--- src/rtl/imem_loader.sv ---
// Boot-time byte-stream loader: assembles little-endian words into instruction memory,
// then releases cpu_reset. Optional trailing XOR checksum under LOADER_CHECKSUM_EN.
module imem_loader #(
    parameter int ADDR_W    = 10,
    parameter int MAX_WORDS = 1024
) (
    input  logic              clk,
    input  logic              reset,
    input  logic              in_valid,
    input  logic [7:0]        in_data,
    output logic              in_ready,
    output logic              mem_we,
    output logic [ADDR_W-1:0] mem_addr,
    output logic [31:0]       mem_wdata,
    output logic              cpu_reset,
    output logic              done,
    output logic              error,
    output logic [ADDR_W:0]   word_count
);

    typedef enum logic [2:0] {
        ST_HDR0 = 3'd0,
        ST_HDR1 = 3'd1,
        ST_DATA = 3'd2,
        ST_RUN  = 3'd3,
        ST_ERR  = 3'd4
`ifdef LOADER_CHECKSUM_EN
        , ST_CHECK = 3'd5
`endif
    } state_t;

`ifdef LOADER_CHECKSUM_EN
    localparam state_t ST_TAIL = ST_CHECK;
`else
    localparam state_t ST_TAIL = ST_RUN;
`endif

    localparam logic [31:0]     MAX_WORDS_L = MAX_WORDS;
    localparam logic [ADDR_W:0] ONE_W       = (ADDR_W+1)'(1);

    state_t              state_q;
    logic [7:0]          n_lo_q;
    logic [ADDR_W:0]     n_q;
    logic [23:0]         asm_q;
    logic [1:0]          idx_q;
    logic [ADDR_W:0]     word_count_q;
    logic                mem_we_q;
    logic [ADDR_W-1:0]   mem_addr_q;
    logic [31:0]         mem_wdata_q;
    logic                cpu_reset_q;
`ifdef LOADER_CHECKSUM_EN
    logic [7:0]          csum_q;
`endif

    logic                accept;
    logic [31:0]         n_hdr_d;
    logic [31:0]         asm_d;
    logic [ADDR_W:0]     count_d;

    always_comb begin
        in_ready = (state_q != ST_RUN) && (state_q != ST_ERR);
        accept   = in_valid && in_ready;
        n_hdr_d  = {16'd0, in_data, n_lo_q};
        asm_d    = {in_data, asm_q};
        count_d  = word_count_q + ONE_W;
    end

    // cpu_reset trails the state by one cycle so the final write lands before the first fetch.
    always_ff @(posedge clk) begin
        if (reset) begin
            state_q      <= ST_HDR0;
            n_lo_q       <= 8'd0;
            n_q          <= '0;
            asm_q        <= 24'd0;
            idx_q        <= 2'd0;
            word_count_q <= '0;
            mem_we_q     <= 1'b0;
            mem_addr_q   <= '0;
            mem_wdata_q  <= 32'd0;
            cpu_reset_q  <= 1'b1;
`ifdef LOADER_CHECKSUM_EN
            csum_q       <= 8'd0;
`endif
        end else begin
            mem_we_q    <= 1'b0;
            cpu_reset_q <= (state_q != ST_RUN);
            if (accept) begin
                unique case (state_q)
                    ST_HDR0: begin
                        n_lo_q  <= in_data;
                        state_q <= ST_HDR1;
                    end
                    ST_HDR1: begin
                        n_q <= n_hdr_d[ADDR_W:0];
                        if (n_hdr_d > MAX_WORDS_L) begin
                            state_q <= ST_ERR;
                        end else if (n_hdr_d == 32'd0) begin
                            state_q <= ST_TAIL;
                        end else begin
                            state_q <= ST_DATA;
                        end
                    end
                    ST_DATA: begin
                        asm_q <= asm_d[31:8];
                        idx_q <= idx_q + 2'd1;
`ifdef LOADER_CHECKSUM_EN
                        csum_q <= csum_q ^ in_data;
`endif
                        if (idx_q == 2'd3) begin
                            mem_we_q     <= 1'b1;
                            mem_addr_q   <= word_count_q[ADDR_W-1:0];
                            mem_wdata_q  <= asm_d;
                            word_count_q <= count_d;
                            if (count_d == n_q) begin
                                state_q <= ST_TAIL;
                            end
                        end
                    end
`ifdef LOADER_CHECKSUM_EN
                    ST_CHECK: begin
                        state_q <= (in_data == csum_q) ? ST_RUN : ST_ERR;
                    end
`endif
                    default: begin
                    end
                endcase
            end
        end
    end

    assign mem_we     = mem_we_q;
    assign mem_addr   = mem_addr_q;
    assign mem_wdata  = mem_wdata_q;
    assign cpu_reset  = cpu_reset_q;
    assign done       = (state_q == ST_RUN);
    assign error      = (state_q == ST_ERR);
    assign word_count = word_count_q;

endmodule
--- config.mk ---
export PLATFORM = ihp-sg13g2
export DESIGN_NAME = imem_loader
export DESIGN_NICKNAME = d
export VERILOG_FILES = /design/src/rtl/imem_loader.sv
export SDC_FILE = /design/constraint.sdc
export NUM_CORES = 1
export LEC_CHECK = 0
export BUFFER_PORTS_ARGS = -buffer_cell sg13g2_buf_2
export CAP_MARGIN = 20
export CORE_MARGIN = 35
export CORE_UTILIZATION = 57
export CTS_BUF_LIST = sg13g2_buf_8 sg13g2_buf_16
export DETAILED_ROUTE_END_ITERATION = 12
export PLACE_DENSITY = 0.89
export SLEW_MARGIN = 25
export SYNTH_ARGS = -nofsm -noshare
export SYNTH_HDL_FRONTEND = slang
export SYNTH_SLANG_ARGS = --single-unit
export TNS_END_PERCENT = 10
--- constraint.sdc ---
create_clock -name clk -period 1.4 [get_ports clk]
set_clock_uncertainty 0.1 [all_clocks]
set_input_delay 0.07 -clock clk [delete_from_list [all_inputs] [get_ports clk]]
set_output_delay 0.07 -clock clk [all_outputs]
set_load 0.02 [all_outputs]
==> results.md, run 1 <==
* Outcome: complete, but fails checks
* Violated checks: max-fanout violations
* Area Growth Syn to Fin at 27.06%
* Number of hold violations in the final report at 0
* Clock edge transition at the registers on the reported setup and hold paths at about 0.03 ns
* Core box area at roughly 15000 sq um
* Setup repair after global routing missed its margin: true
* Clock tree from TritonCTS: built
* Number of well taps at 0
* Total area of multi-input combinational cells at 3246 sq um
* Class of the worst hold path: reg2reg
* Worst slew margin relative to its limit at 87.95%
* DR vias/cell at between 5 and 6
* Clock sink count at 103
* Wire length on Metal4 at 803 um
* Delay of the slowest cell on the worst path at 0.19 ns
* Pins over their fanout limit at 1
* Number of inserted filler cells in the final layout at 631
* Crit path top cell by count: nand4_1
* Post-Synthesis Mean Instance Area at approximately 17 sq um
* Routed length per placed instance at around 25 um
* Routed Antenna Nets at 0
* Clock buffer count from CTS at 17
* Worst hold-check slack at 0.1959 ns
* Final core occ at around three quarters
* Cell leakage power at ~310 nW
* Slew Limit Fails at 0
* Placed instance area at around 10000 sq um
* Clock Tree Buf Depth at 2
* Count of vias placed by the detailed router at ~4200
* Skew-Pair Late Insertion Delay at approximately 0.29 ns
* HPWL Detailed at about 14000 um
* I/O Pins at a little under 70
* Final setup fails at 0
* Total number of nets in the final design at between 700 and 800
* Achievable clock frequency at roughly 720 MHz
* Sequential cell area fraction in the yosys report at 57.63%
* Storage element area at around 5000 sq um
* Total of flip-flops plus latches after synthesis at between 100 and 150
* Library cell used as clock root buffer: buf_8
* Unique masters post-synth at 30
* Final cycle utilization of the critical path at a little over nine tenths
* Critical Setup Path Class: reg2reg
* Share of post-route cells with drive strength above 1 at about 14%
* Cell area after layout at around 11000 sq um
* Critical-path top delay cell: dfrbpq_1
* Overall power consumption at about 6.8 mW
* Post-Synthesis Cell Area at a little under 9000 sq um
* Number of global-route vias before repair at roughly 4200
* Final std cells w/o fill at roughly 750
* Antenna diode count at 0
* Metal3 routed wirelength at a little under 8000 um
* Shortest clock period the worst path allows after layout at ~1.4 ns
* Number of instances in the synthesized netlist at 524
* WL final at approximately 19000 um
* Maximum net fanout on the critical path at 7
* Slew of the pin with the lowest slew margin at approximately 0.30 ns
* Final routed DRC violation total at 0
* Worst setup EP type: flip-flop
* CP cell instances: nand4_1 > buf_4 > buf_1 > nor4_1 > a21o_1 > nand4_1 > a221oi_1
* IO buf count at between 60 and 70
* Std cell rows at 32
* Die span in x at just under 200 um
* Global router's overall resource usage at under 10%
* 1st-iter DRT viols at 238
* DIE AREA at between 30000 and 40000 sq um
* CTS H-Tree Depth at 4
* Maximum capacitance violations at 0
* Maximum VDD drop at around 45 mV
* Initial antenna violation count at 0
* Areal power density over the cells at approximately 610 nW/um^2
* Routed Metal2 length at 9853 um
* Grt total ovfl at 0
* Cell total after placement at between 700 and 800
* Die height at 193.9 um
* Drt first pass iters at 4
* Yosys Warn Count at 1
* WP data required at around 1.5 ns
* Maximum number of pins on one net before global-route repair at 17
* Weighted congestion at the end of routability-driven global placement at 0.5261
* Wire length of the first global-routing pass at roughly 28000 um
* Worst Setup Start Kind: flip-flop
* Starting Density at 58.45%
* Critical path arrival at 1.43 ns
synthesized netlist by cell type:
master | instances | area [sq um]
nor2b_2 | 2 | 25.40
nor2_1 | 22 | 159.7
xor2_1 | 11 | 159.7
nand2b_1 | 5 | 45.36
nand3b_1 | 4 | 50.80
nand4_1 | 7 | 76.20
tiehi | 1 | 7.258
nor2b_1 | 5 | 45.36
and3_1 | 1 | 12.70
buf_8 | 7 | 165.1
and4_1 | 1 | 14.52
and2_1 | 4 | 36.29
a22oi_1 | 4 | 43.39
buf_1 | 24 | 174.2
xnor2_1 | 12 | 174.2
or3_1 | 2 | 25.40
dfrbpq_1 | 103 | 5046
inv_1 | 6 | 32.66
a221oi_1 | 1 | 14.52
a21oi_1 | 88 | 798.3
a21o_1 | 2 | 25.40
nand3_1 | 5 | 45.36
buf_4 | 2 | 29.03
nor3_1 | 8 | 72.58
nor4_1 | 5 | 54.43
buf_2 | 7 | 63.50
nor2_2 | 1 | 10.89
o21ai_1 | 4 | 36.29
and3_2 | 1 | 12.70
nand2_1 | 179 | 1299
layout make-up:
class	instances	area share (%)
Clock buffer	17	6.735
Clock inverter	9	0.4403
Inverter	6	0.2935
Multi-Input combinational cell	374	29.17
Sequential cell	103	45.42
Tie cell	103	6.719
Timing Repair Buffer	135	11.22
registers in the layout, summed over array words and instances (netlist names):
register and cells:
cpu_reset 1, state_q 3, n_lo_q 8, n_q 11, mem_addr 10, word_count 11, idx_q 2, asm_q 24
mem_wdata 32, mem_we 1
worst max-delay path: cells and delay by family (launching register included):
family / cells / cell delay (ns)
AO/OA/AOI/OAI: 2 / 0.28
buffers and inverters: 2 / 0.24
flip-flops: 1 / 0.19
AND/OR/NAND/NOR: 3 / 0.44
routing by layer:
layer / track usage, % / part of all wire [%] / vias up
Metal5: 0 / 0 / -
Metal4: 0 / 4.3 / 0
Metal1: - / - / 2135
Metal2: 17.30 / 53 / 1937
Metal3: 10.01 / 42 / 123
stage by stage:
stage / setup WS (ns) / TNS [ns]
detailed placement: 0.02284 / 0
global route: -0.06305 / -0.06634
global placement: 0.07280 / 0
floorplan: 0.06227 / 0
finish: 0.01873 / 0
CTS: 0.001709 / 0
placed cells by master (no fill, tap or decap):
cell	synthesis	layout
o21ai_1	4	4
nor2_2	1	1
nand4_1	7	7
xnor2_1	12	12
or3_1	2	2
buf_16	0	16
nand2_1	179	179
nor3_2	0	1
dfrbpq_1	103	99
a21oi_1	88	88
buf_8	7	2
nand3_1	5	5
dlygate4sd3_1	0	10
buf_1	24	44
xor2_1	11	11
nor2_1	22	22
inv_1	6	15
and3_1	1	1
and3_2	1	1
nand2b_1	5	5
nor2b_2	2	2
nor2b_1	5	5
buf_2	7	77
a22oi_1	4	4
buf_4	2	3
a21o_1	2	2
nor4_1	5	5
a221oi_1	1	1
nor3_1	8	7
dfrbpq_2	0	4
tiehi	1	103
and2_1	4	4
and4_1	1	1
nand3b_1	4	4
kinds of logic (layout without fill, tap and decap cells):
| logic type | after synthesis | after routing | share of synthesized area [%] |
|---|---|---|---|
| buf+inv | 46 | 167 | 5.305 |
| simple gates | 252 | 252 | 22.69 |
| other cells | 1 | 103 | 0.08289 |
| xor+xnor | 23 | 23 | 3.813 |
| flops | 103 | 103 | 57.63 |
| compound gates | 99 | 99 | 10.48 |
repair_timing:
action / in CTS / in global routing
setup buffers: 0 / 3
gates resized for setup: 1 / 11
setup endpoints to repair: 1 / 43
hold buffers: 10 / 0
pin swaps: 0 / 4
endpoints found under the hold margin: 31 / 0
path summary, 6_finish.rpt:
path                                                  end  slack [ns]                  startpoint  cells after the start
worst min register to register  mem_wdata[7]$_SDFFE_PP0P_        0.20       asm_q[7]$_SDFFE_PP0P_                      2
worst max-delay path              state_q[0]$_SDFFE_PP0P_        0.02  word_count[1]$_SDFFE_PP0P_                      7
worst min-delay path            mem_wdata[7]$_SDFFE_PP0P_        0.20       asm_q[7]$_SDFFE_PP0P_                      2
worst max register to register    state_q[0]$_SDFFE_PP0P_        0.02  word_count[1]$_SDFFE_PP0P_                      7
power breakdown:
group          switching, mW  internal, mW  total [mW]
sequential            0.0167          4.01        4.03
clock                  0.873          1.73        2.60
combinational          0.125        0.0617       0.187
total                   1.01          5.80        6.82
No activity file was read; power rests on OpenSTA's default activity.
==> run 2, diff against run 1 <==
--- a/config.mk
+++ b/config.mk
@@ -8,10 +8,10 @@
 export BUFFER_PORTS_ARGS = -buffer_cell sg13g2_buf_2
 export CAP_MARGIN = 20
 export CORE_MARGIN = 35
-export CORE_UTILIZATION = 57
+export CORE_UTILIZATION = 55
 export CTS_BUF_LIST = sg13g2_buf_8 sg13g2_buf_16
 export DETAILED_ROUTE_END_ITERATION = 12
-export PLACE_DENSITY = 0.89
+export PLACE_DENSITY = 0.86
 export SLEW_MARGIN = 25
 export SYNTH_ARGS = -nofsm -noshare
 export SYNTH_HDL_FRONTEND = slang
==> run 2 against run 1 <==
  * The run ends with max-fanout violations, negative setup slack unresolved
  * Non-clock buffer count rose by 11
  * Sequential cell count did not move
  * Final cell count rose by 1.5%
  * Register-to-register slack got worse by 0.04 ns
  * First-iteration DRC count fell by 13%
  * Hold slack got worse by 0.0039 ns
  * Power fell by 0.36%
  * Setup slack got worse by 0.060 ns
==> results.md, run 2 (synthesis results as in run 1) <==
* Outcome: complete, but fails checks
* Violated checks: max-fanout violations, negative setup slack
* Delay of the slowest cell on the worst path at 0.36 ns (+0.17 ns)
* Drt first pass iters at 4 (unchanged)
* Worst setup EP type: flip-flop
* WP data required at 1.47 ns (+0.02 ns)
* Clock sink count at 103 (unchanged)
* Number of inserted filler cells in the final layout at 644 (+2.1%)
* Std cell rows at 32 (unchanged)
* Worst hold path startpoint: asm_q[5]$_SDFFE_PP0P_
* Maximum number of pins on one net before global-route repair at 17 (unchanged)
* Switching power of the nets at 0.9880 mW (-2.6%)
* Worst hold-check slack at 0.1921 ns (-0.003852 ns)
* Final std cells w/o fill at 758 (+1.5%)
* Initial antenna violation count at 0 (unchanged)
* Worst slew margin relative to its limit at 89.35% (+1.4 points)
* Sequential fraction of design power at 59.3% (+0.2 points)
* Number of hold violations in the final report at 0 (unchanged)
* Shortest clock period the worst path allows after layout at 1.441 ns (+0.05955 ns)
* DR vias/cell at 5.508 (-1.9%)
* Starting Density at 57.56% (-0.89 points)
* Final routed DRC violation total at 0 (unchanged)
* Slew of the pin with the lowest slew margin at 0.2670 ns (-0.03526 ns)
* Die height at 196.2 um (+1.1%)
* Total number of nets in the final design at 762 (+1.5%)
* 1st-iter DRT viols at 208 (-13%)
* Setup tns final at -0.04083 ns (-0.04083 ns)
* Minimum setup slack after placement at -0.05143 ns (-0.07427 ns)
* Routed length per placed instance at 24.68 um (-0.53%)
* Clock Tree Buf Depth at 2 (unchanged)
* Routed Antenna Nets at 0 (unchanged)
* Most frequent cells in the layout: nand2_1, tiehi, dfrbpq_1, a21oi_1, buf_2
* Buffers and inverters on the worst path at 4 (+2)
* Internal at 5.806 mW (about the same)
* Pins over their fanout limit at 1 (unchanged)
* Achievable clock frequency at 694.0 MHz (-4.1%)
* Flip-flop count of the largest register, all copies and words added at 32 (unchanged)
* Worst Slack Setup Final at -0.04083 ns (-0.05955 ns)
* Part of the total power dissipated in combinational logic at 2.8% (about the same)
* Antenna diode count at 0 (unchanged)
* Clock tree from TritonCTS: built
* Core box area at 15210 sq um (+1.6%)
* Library cell used as clock root buffer: buf_8
* DIE AREA at 38480 sq um (+2.3%)
* Setup repair after global routing missed its margin: true
* Family with the most delay on the worst path: simple AND/OR/NAND/NOR gates
* Worst Setup Start Kind: primary input
* Critical path launch point: in_valid
* Count of vias placed by the detailed router at 4175 (-0.48%)
* Share of post-route cells with drive strength above 1 at 15.70% (+1.4 points)
* Critical-path top delay cell: dlygate4sd3_1
* Global router's overall resource usage at 6.234% (-0.40 points)
* Number of global-route vias before repair at 4112 (-1.6%)
* Number of well taps at 0 (unchanged)
* Highest signal layer in the routed design: Metal5
* Commonest non-fill, non-tap cell in the layout: nand2_1
* Switching share of power at 14.54% (-0.34 points)
* Cell leakage power at 322.9 nW (+3.3%)
* HPWL Detailed at 13820 um (+0.95%)
* Metal3 routed wirelength at 7652 um (-2.8%)
* Final setup fails at 1 (+1)
* Weighted congestion at the end of routability-driven global placement at 0.5401 (+2.7%)
* Wire length on Metal4 at 685 um (-15%)
* Clock edge transition at the registers on the reported setup and hold paths at 0.03 ns (about the same)
* Clock buffer count from CTS at 17 (unchanged)
* CP cell instances: dlygate4sd3_1 > buf_2 > nor2b_2 > and2_2 > and3_2 > buf_8 > buf_1 > nand3_1 > xor2_1 > nor2_1
* Slew Limit Fails at 0 (unchanged)
* Areal power density over the cells at 604.2 nW/um^2 (-1.4%)
* Worst flop-to-flop path startpoint: state_q[1]$_SDFFE_PP0P_
* I/O Pins at 69 (unchanged)
* Clock power frac at 37.9% (-0.2 points)
* Maximum net fanout on the critical path at 6 (-1)
* Wire length of the first global-routing pass at 27990 um (-0.99%)
* Grt total ovfl at 0 (unchanged)
* Maximum capacitance violations at 0 (unchanged)
* Skew-Pair Late Insertion Delay at 0.30 ns (about the same)
* Critical path arrival at 1.51 ns (+0.08 ns)
* Final cycle utilization of the critical path at 102.9% (+4.3 points)
* Cell total after placement at 712 (+0.56%)
* Area Growth Syn to Fin at 28.43%
* CTS H-Tree Depth at 4 (unchanged)
* Die span in x at 196.2 um (+1.1%)
* WL final at 18710 um (+0.94%)
* Class of the worst hold path: reg2reg
* Maximum VDD drop at 12.89 mV (-71%)
* Routed Metal2 length at 10340 um (+5.0%)
* Critical Setup Path Class: in2reg
* FF-to-FF setup slack at -0.02 ns (-0.04 ns)
* IO buf count at 68 (unchanged)
[run 2: metrics by stage]
step	utilization, %	cell area, sq um	power [mW]
floorplan	-	9497	4.175
global placement	66.56	10120	4.219
detailed placement	66.56	10120	4.226
CTS	72.98	11100	6.814
global route	73.93	11250	6.936
finish	73.93	11250	6.794
[run 2: layout make-up]
| type | instances | area, sq um | area share, % |
|---|---|---|---|
| Sequential cell | 103 | 5060 | 45.00 |
| Multi-Input combinational cell | 374 | 3257 | 28.96 |
| Timing Repair Buffer | 146 | 1350 | 12.00 |
| Clock buffer | 17 | 749.3 | 6.663 |
| Tie cell | 103 | 747.5 | 6.647 |
| Clock inverter | 9 | 48.99 | 0.4356 |
| Inverter | 6 | 32.66 | 0.2904 |
[run 2: worst min-delay path, delay by kind of cell (launching register included)]
kind            cells  cell delay, ns
flops               1            0.17
compound gates      1            0.05
simple gates        1            0.03
[run 2: what timing repair did]
action,CTS,global route
resized for setup,0,26
pin swaps,1,11
endpoints found under the setup margin,34,26
setup buffers,2,8
endpoints found under the hold margin,35,0
hold buffers,10,0
[run 2: final timing paths]
path	to	cells after the start
worst max-delay path	word_count[2]$_SDFFE_PP0P_	10
worst max register to register	word_count[2]$_SDFFE_PP0P_	8
worst min register to register	mem_wdata[5]$_SDFFE_PP0P_	2
worst min-delay path	mem_wdata[5]$_SDFFE_PP0P_	2
[run 2: power by group through the flow]
stage               clock, mW  combinational [mW]  sequential [mW]
detailed placement          0               0.160             4.07
global route             2.69               0.212             4.03
floorplan                   0               0.116             4.06
finish                   2.57               0.189             4.03
CTS                      2.61               0.178             4.03
global placement            0               0.154             4.07
[run 2: metal layers]
| metal | vias up | track usage (%) |
|---|---|---|
| Metal4 | 2 | 0.07795 |
| Metal1 | 2159 | - |
| Metal2 | 1887 | 16.21 |
| Metal3 | 127 | 9.327 |
| Metal5 | - | 0 |
==> run 3, diff against run 2 <==
--- a/config.mk
+++ b/config.mk
@@ -11,7 +11,7 @@
 export CORE_UTILIZATION = 55
 export CTS_BUF_LIST = sg13g2_buf_8 sg13g2_buf_16
 export DETAILED_ROUTE_END_ITERATION = 12
-export PLACE_DENSITY = 0.86
+export PLACE_DENSITY = 0.76
 export SLEW_MARGIN = 25
 export SYNTH_ARGS = -nofsm -noshare
 export SYNTH_HDL_FRONTEND = slang
==> run 3 against run 2 <==
  * The run ends with max-fanout violations unresolved
  * Hold slack worse by 0.0017 ns
  * Die area stayed put
  * Cell area is 0.19% lower
  * Non-clock buffer count stayed put
  * Setup slack better by 0.081 ns
  * Sequential power hardly changed
  * Critical endpoint is now state_q[0]$_SDFFE_PP0P_
==> results.md, run 3 (synthesis results as in run 1) <==
* Family with the most delay on the worst path: compound AO/OA/AOI/OAI gates
* Die height at 196.2 um (unchanged)
* Setup tns final at 0 ns (+0.04083 ns)
* Number of well taps at 0 (unchanged)
* Switching share of power at 14.47% (-0.067 points)
* Core box area at 15210 sq um (unchanged)
* Clock tree from TritonCTS: built
* Number of hold violations in the final report at 0 (unchanged)
* Maximum net fanout on the critical path at 5 (-1)
* Clock power frac at 37.8% (about the same)
* Grt total ovfl at 0 (unchanged)
* Part of the total power dissipated in combinational logic at 2.9% (about the same)
* IO buf count at 68 (unchanged)
* Outcome: complete, but fails checks
* WL final at 17540 um (-6.2%)
* Class of the worst hold path: reg2reg
* WP data required at 1.45 ns (-0.02 ns)
* Achievable clock frequency at 735.3 MHz (+5.9%)
* Final cycle utilization of the critical path at 97.15% (-5.8 points)
* Flip-flop count of the largest register, all copies and words added at 32 (unchanged)
* Delay of the slowest cell on the worst path at 0.24 ns (-0.12 ns)
* Cell total after placement at 716 (+0.56%)
* Total stage count of the critical path at 6 (-4)
* Buffers and inverters on the worst path at 0 (-4)
* DIE AREA at 38480 sq um (unchanged)
* Storage element area at 5055 sq um (-0.11%)
* Critical path arrival at 1.41 ns (-0.10 ns)
* Sequential fraction of design power at 59.3% (about the same)
* Setup repair after global routing missed its margin: true
* Areal power density over the cells at 605.3 nW/um^2 (+0.18%)
* HPWL Detailed at 13580 um (-1.8%)
* Routed length per placed instance at 23.14 um (-6.2%)
* Wire length of the first global-routing pass at 27300 um (-2.5%)
* Area Growth Syn to Fin at 28.18%
* Count of vias placed by the detailed router at 4078 (-2.3%)
* Starting Density at 57.56% (unchanged)
* Reg-to-Reg End: state_q[0]$_SDFFE_PP0P_
* Slew of the pin with the lowest slew margin at 0.2092 ns (-0.05784 ns)
* Total area of multi-input combinational cells at 3253 sq um (-0.11%)
* Maximum VDD drop at 15.67 mV (+22%)
* Final setup fails at 0 (-1)
* FF-to-FF setup slack at 0.04 ns (+0.06 ns)
* Clock edge transition at the registers on the reported setup and hold paths at 0.03 ns (about the same)
* Slew Limit Fails at 0 (unchanged)
* Worst Setup Start Kind: flip-flop
* Weighted congestion at the end of routability-driven global placement at 0.5283 (-2.2%)
* Most frequent cells in the layout: nand2_1, tiehi, dfrbpq_1, a21oi_1, buf_2
* Commonest non-fill, non-tap cell in the layout: nand2_1
* Worst flop-to-flop path startpoint: word_count[9]$_SDFFE_PP0P_
* DR vias/cell at 5.380 (-2.3%)
* Library cell used as clock root buffer: buf_8
* Clock Tree Buf Depth at 2 (unchanged)
* Skew-Pair Late Insertion Delay at 0.29 ns (about the same)
* Clock sink count at 103 (unchanged)
* End point of the critical path: state_q[0]$_SDFFE_PP0P_
* Maximum number of pins on one net before global-route repair at 17 (unchanged)
* Std cell rows at 32 (unchanged)
* Global router's overall resource usage at 6.050% (-0.18 points)
* CTS H-Tree Depth at 4 (unchanged)
* Initial antenna violation count at 0 (unchanged)
* Critical-path top delay cell: dfrbpq_1
* Clock buffer count from CTS at 17 (unchanged)
* Worst slew margin relative to its limit at 91.66% (+2.3 points)
* Number of inserted filler cells in the final layout at 700 (+8.7%)
* Switching power of the nets at 0.9833 mW (-0.48%)
* Total number of nets in the final design at 762 (unchanged)
* Final routed DRC violation total at 0 (unchanged)
* Antenna diode count at 0 (unchanged)
* 1st-iter DRT viols at 251 (+21%)
* Pins over their fanout limit at 1 (unchanged)
* Violated checks: max-fanout violations
* CP cell instances: xor2_1 > or3_1 > a21o_1 > a22oi_1 > nand4_1 > a221oi_1
* Share of post-route cells with drive strength above 1 at 15.04% (-0.66 points)
* Worst setup EP type: flip-flop
* Routed Antenna Nets at 0 (unchanged)
* Internal at 5.810 mW (about the same)
* Number of global-route vias before repair at 4226 (+2.8%)
* Drt first pass iters at 4 (unchanged)
* Maximum capacitance violations at 0 (unchanged)
* Worst reg-to-reg path cell count at 6 (-2)
* Shortest clock period the worst path allows after layout at 1.360 ns (-0.08080 ns)
* Cell leakage power at 310.4 nW (-3.9%)
* Critical path launch point: word_count[9]$_SDFFE_PP0P_
* Die span in x at 196.2 um (unchanged)
* Final std cells w/o fill at 758 (unchanged)
* I/O Pins at 69 (unchanged)
* Critical Setup Path Class: reg2reg
## run 3: per-stage QoR
| step | cell area [sq um] | util [%] | total power, mW | hold WS (ns) | setup WS, ns |
|---|---|---|---|---|---|
| floorplan | 9497 | - | 4.175 | 0.07576 | 0.06227 |
| global placement | 10170 | 66.85 | 4.228 | 0.1553 | 0.09591 |
| detailed placement | 10170 | 66.85 | 4.232 | 0.1563 | 0.02739 |
| CTS | 11140 | 73.22 | 6.820 | 0.1941 | 0.01029 |
| global route | 11220 | 73.78 | 6.957 | 0.2021 | -0.03622 |
| finish | 11220 | 73.78 | 6.793 | 0.1904 | 0.03997 |
## run 3: cell type report
type                    instances  area share, %
clock buffers                  17          6.676
clock inverters                 9         0.4365
inverters                       6         0.2910
multi-input cells             374          28.98
flip-flops and latches        103          45.04
tie cells                     103          6.660
repair buffers                146          11.91
## run 3: routing by layer
metal | vias to the layer above | global-route usage, % | routed length (um)
Metal2 | 1851 | 14.62 | 9153
Metal4 | 2 | 0.05568 | 419
Metal3 | 70 | 9.957 | 7961
Metal5 | - | 0 | 2
Metal1 | 2155 | - | -
## run 3: tightest hold or removal path, stage by stage, from the launching register on
cell and delay, ns:
dfrbpq_1 0.17, nand2_1 0.03, a21oi_1 0.05
## run 3: worst min-delay path by stage
| stage | from | endpoint | slack (ns) | cells after the start |
|---|---|---|---|---|
| floorplan | in_data[0] | asm_q[16]$_SDFFE_PP0P_ | 0.08 | 2 |
| global placement | reset | mem_wdata[15]$_SDFFE_PP0P_ | 0.16 | 2 |
| detailed placement | reset | mem_wdata[15]$_SDFFE_PP0P_ | 0.16 | 2 |
| CTS | asm_q[4]$_SDFFE_PP0P_ | mem_wdata[4]$_SDFFE_PP0P_ | 0.19 | 2 |
| global route | asm_q[2]$_SDFFE_PP0P_ | mem_wdata[2]$_SDFFE_PP0P_ | 0.20 | 2 |
| finish | mem_wdata[7]$_SDFFE_PP0P_ | mem_wdata[7]$_SDFFE_PP0P_ | 0.19 | 2 |
## run 3: power groups by stage
| stage | combinational (mW) | clock, mW | sequential, mW |
|---|---|---|---|
| after floorplan | 0.116 | 0 | 4.06 |
| after global placement | 0.164 | 0 | 4.06 |
| after detailed placement | 0.168 | 0 | 4.06 |
| after CTS | 0.186 | 2.61 | 4.03 |
| after global routing | 0.217 | 2.71 | 4.03 |
| final | 0.195 | 2.57 | 4.03 |
## run 3: timing repair
item,CTS,global route
gates resized for setup,1,13
endpoints found under the setup margin,1,40
hold buffers,10,0
pin swaps,0,9
hold endpoints to repair,41,0
setup buffers,0,6
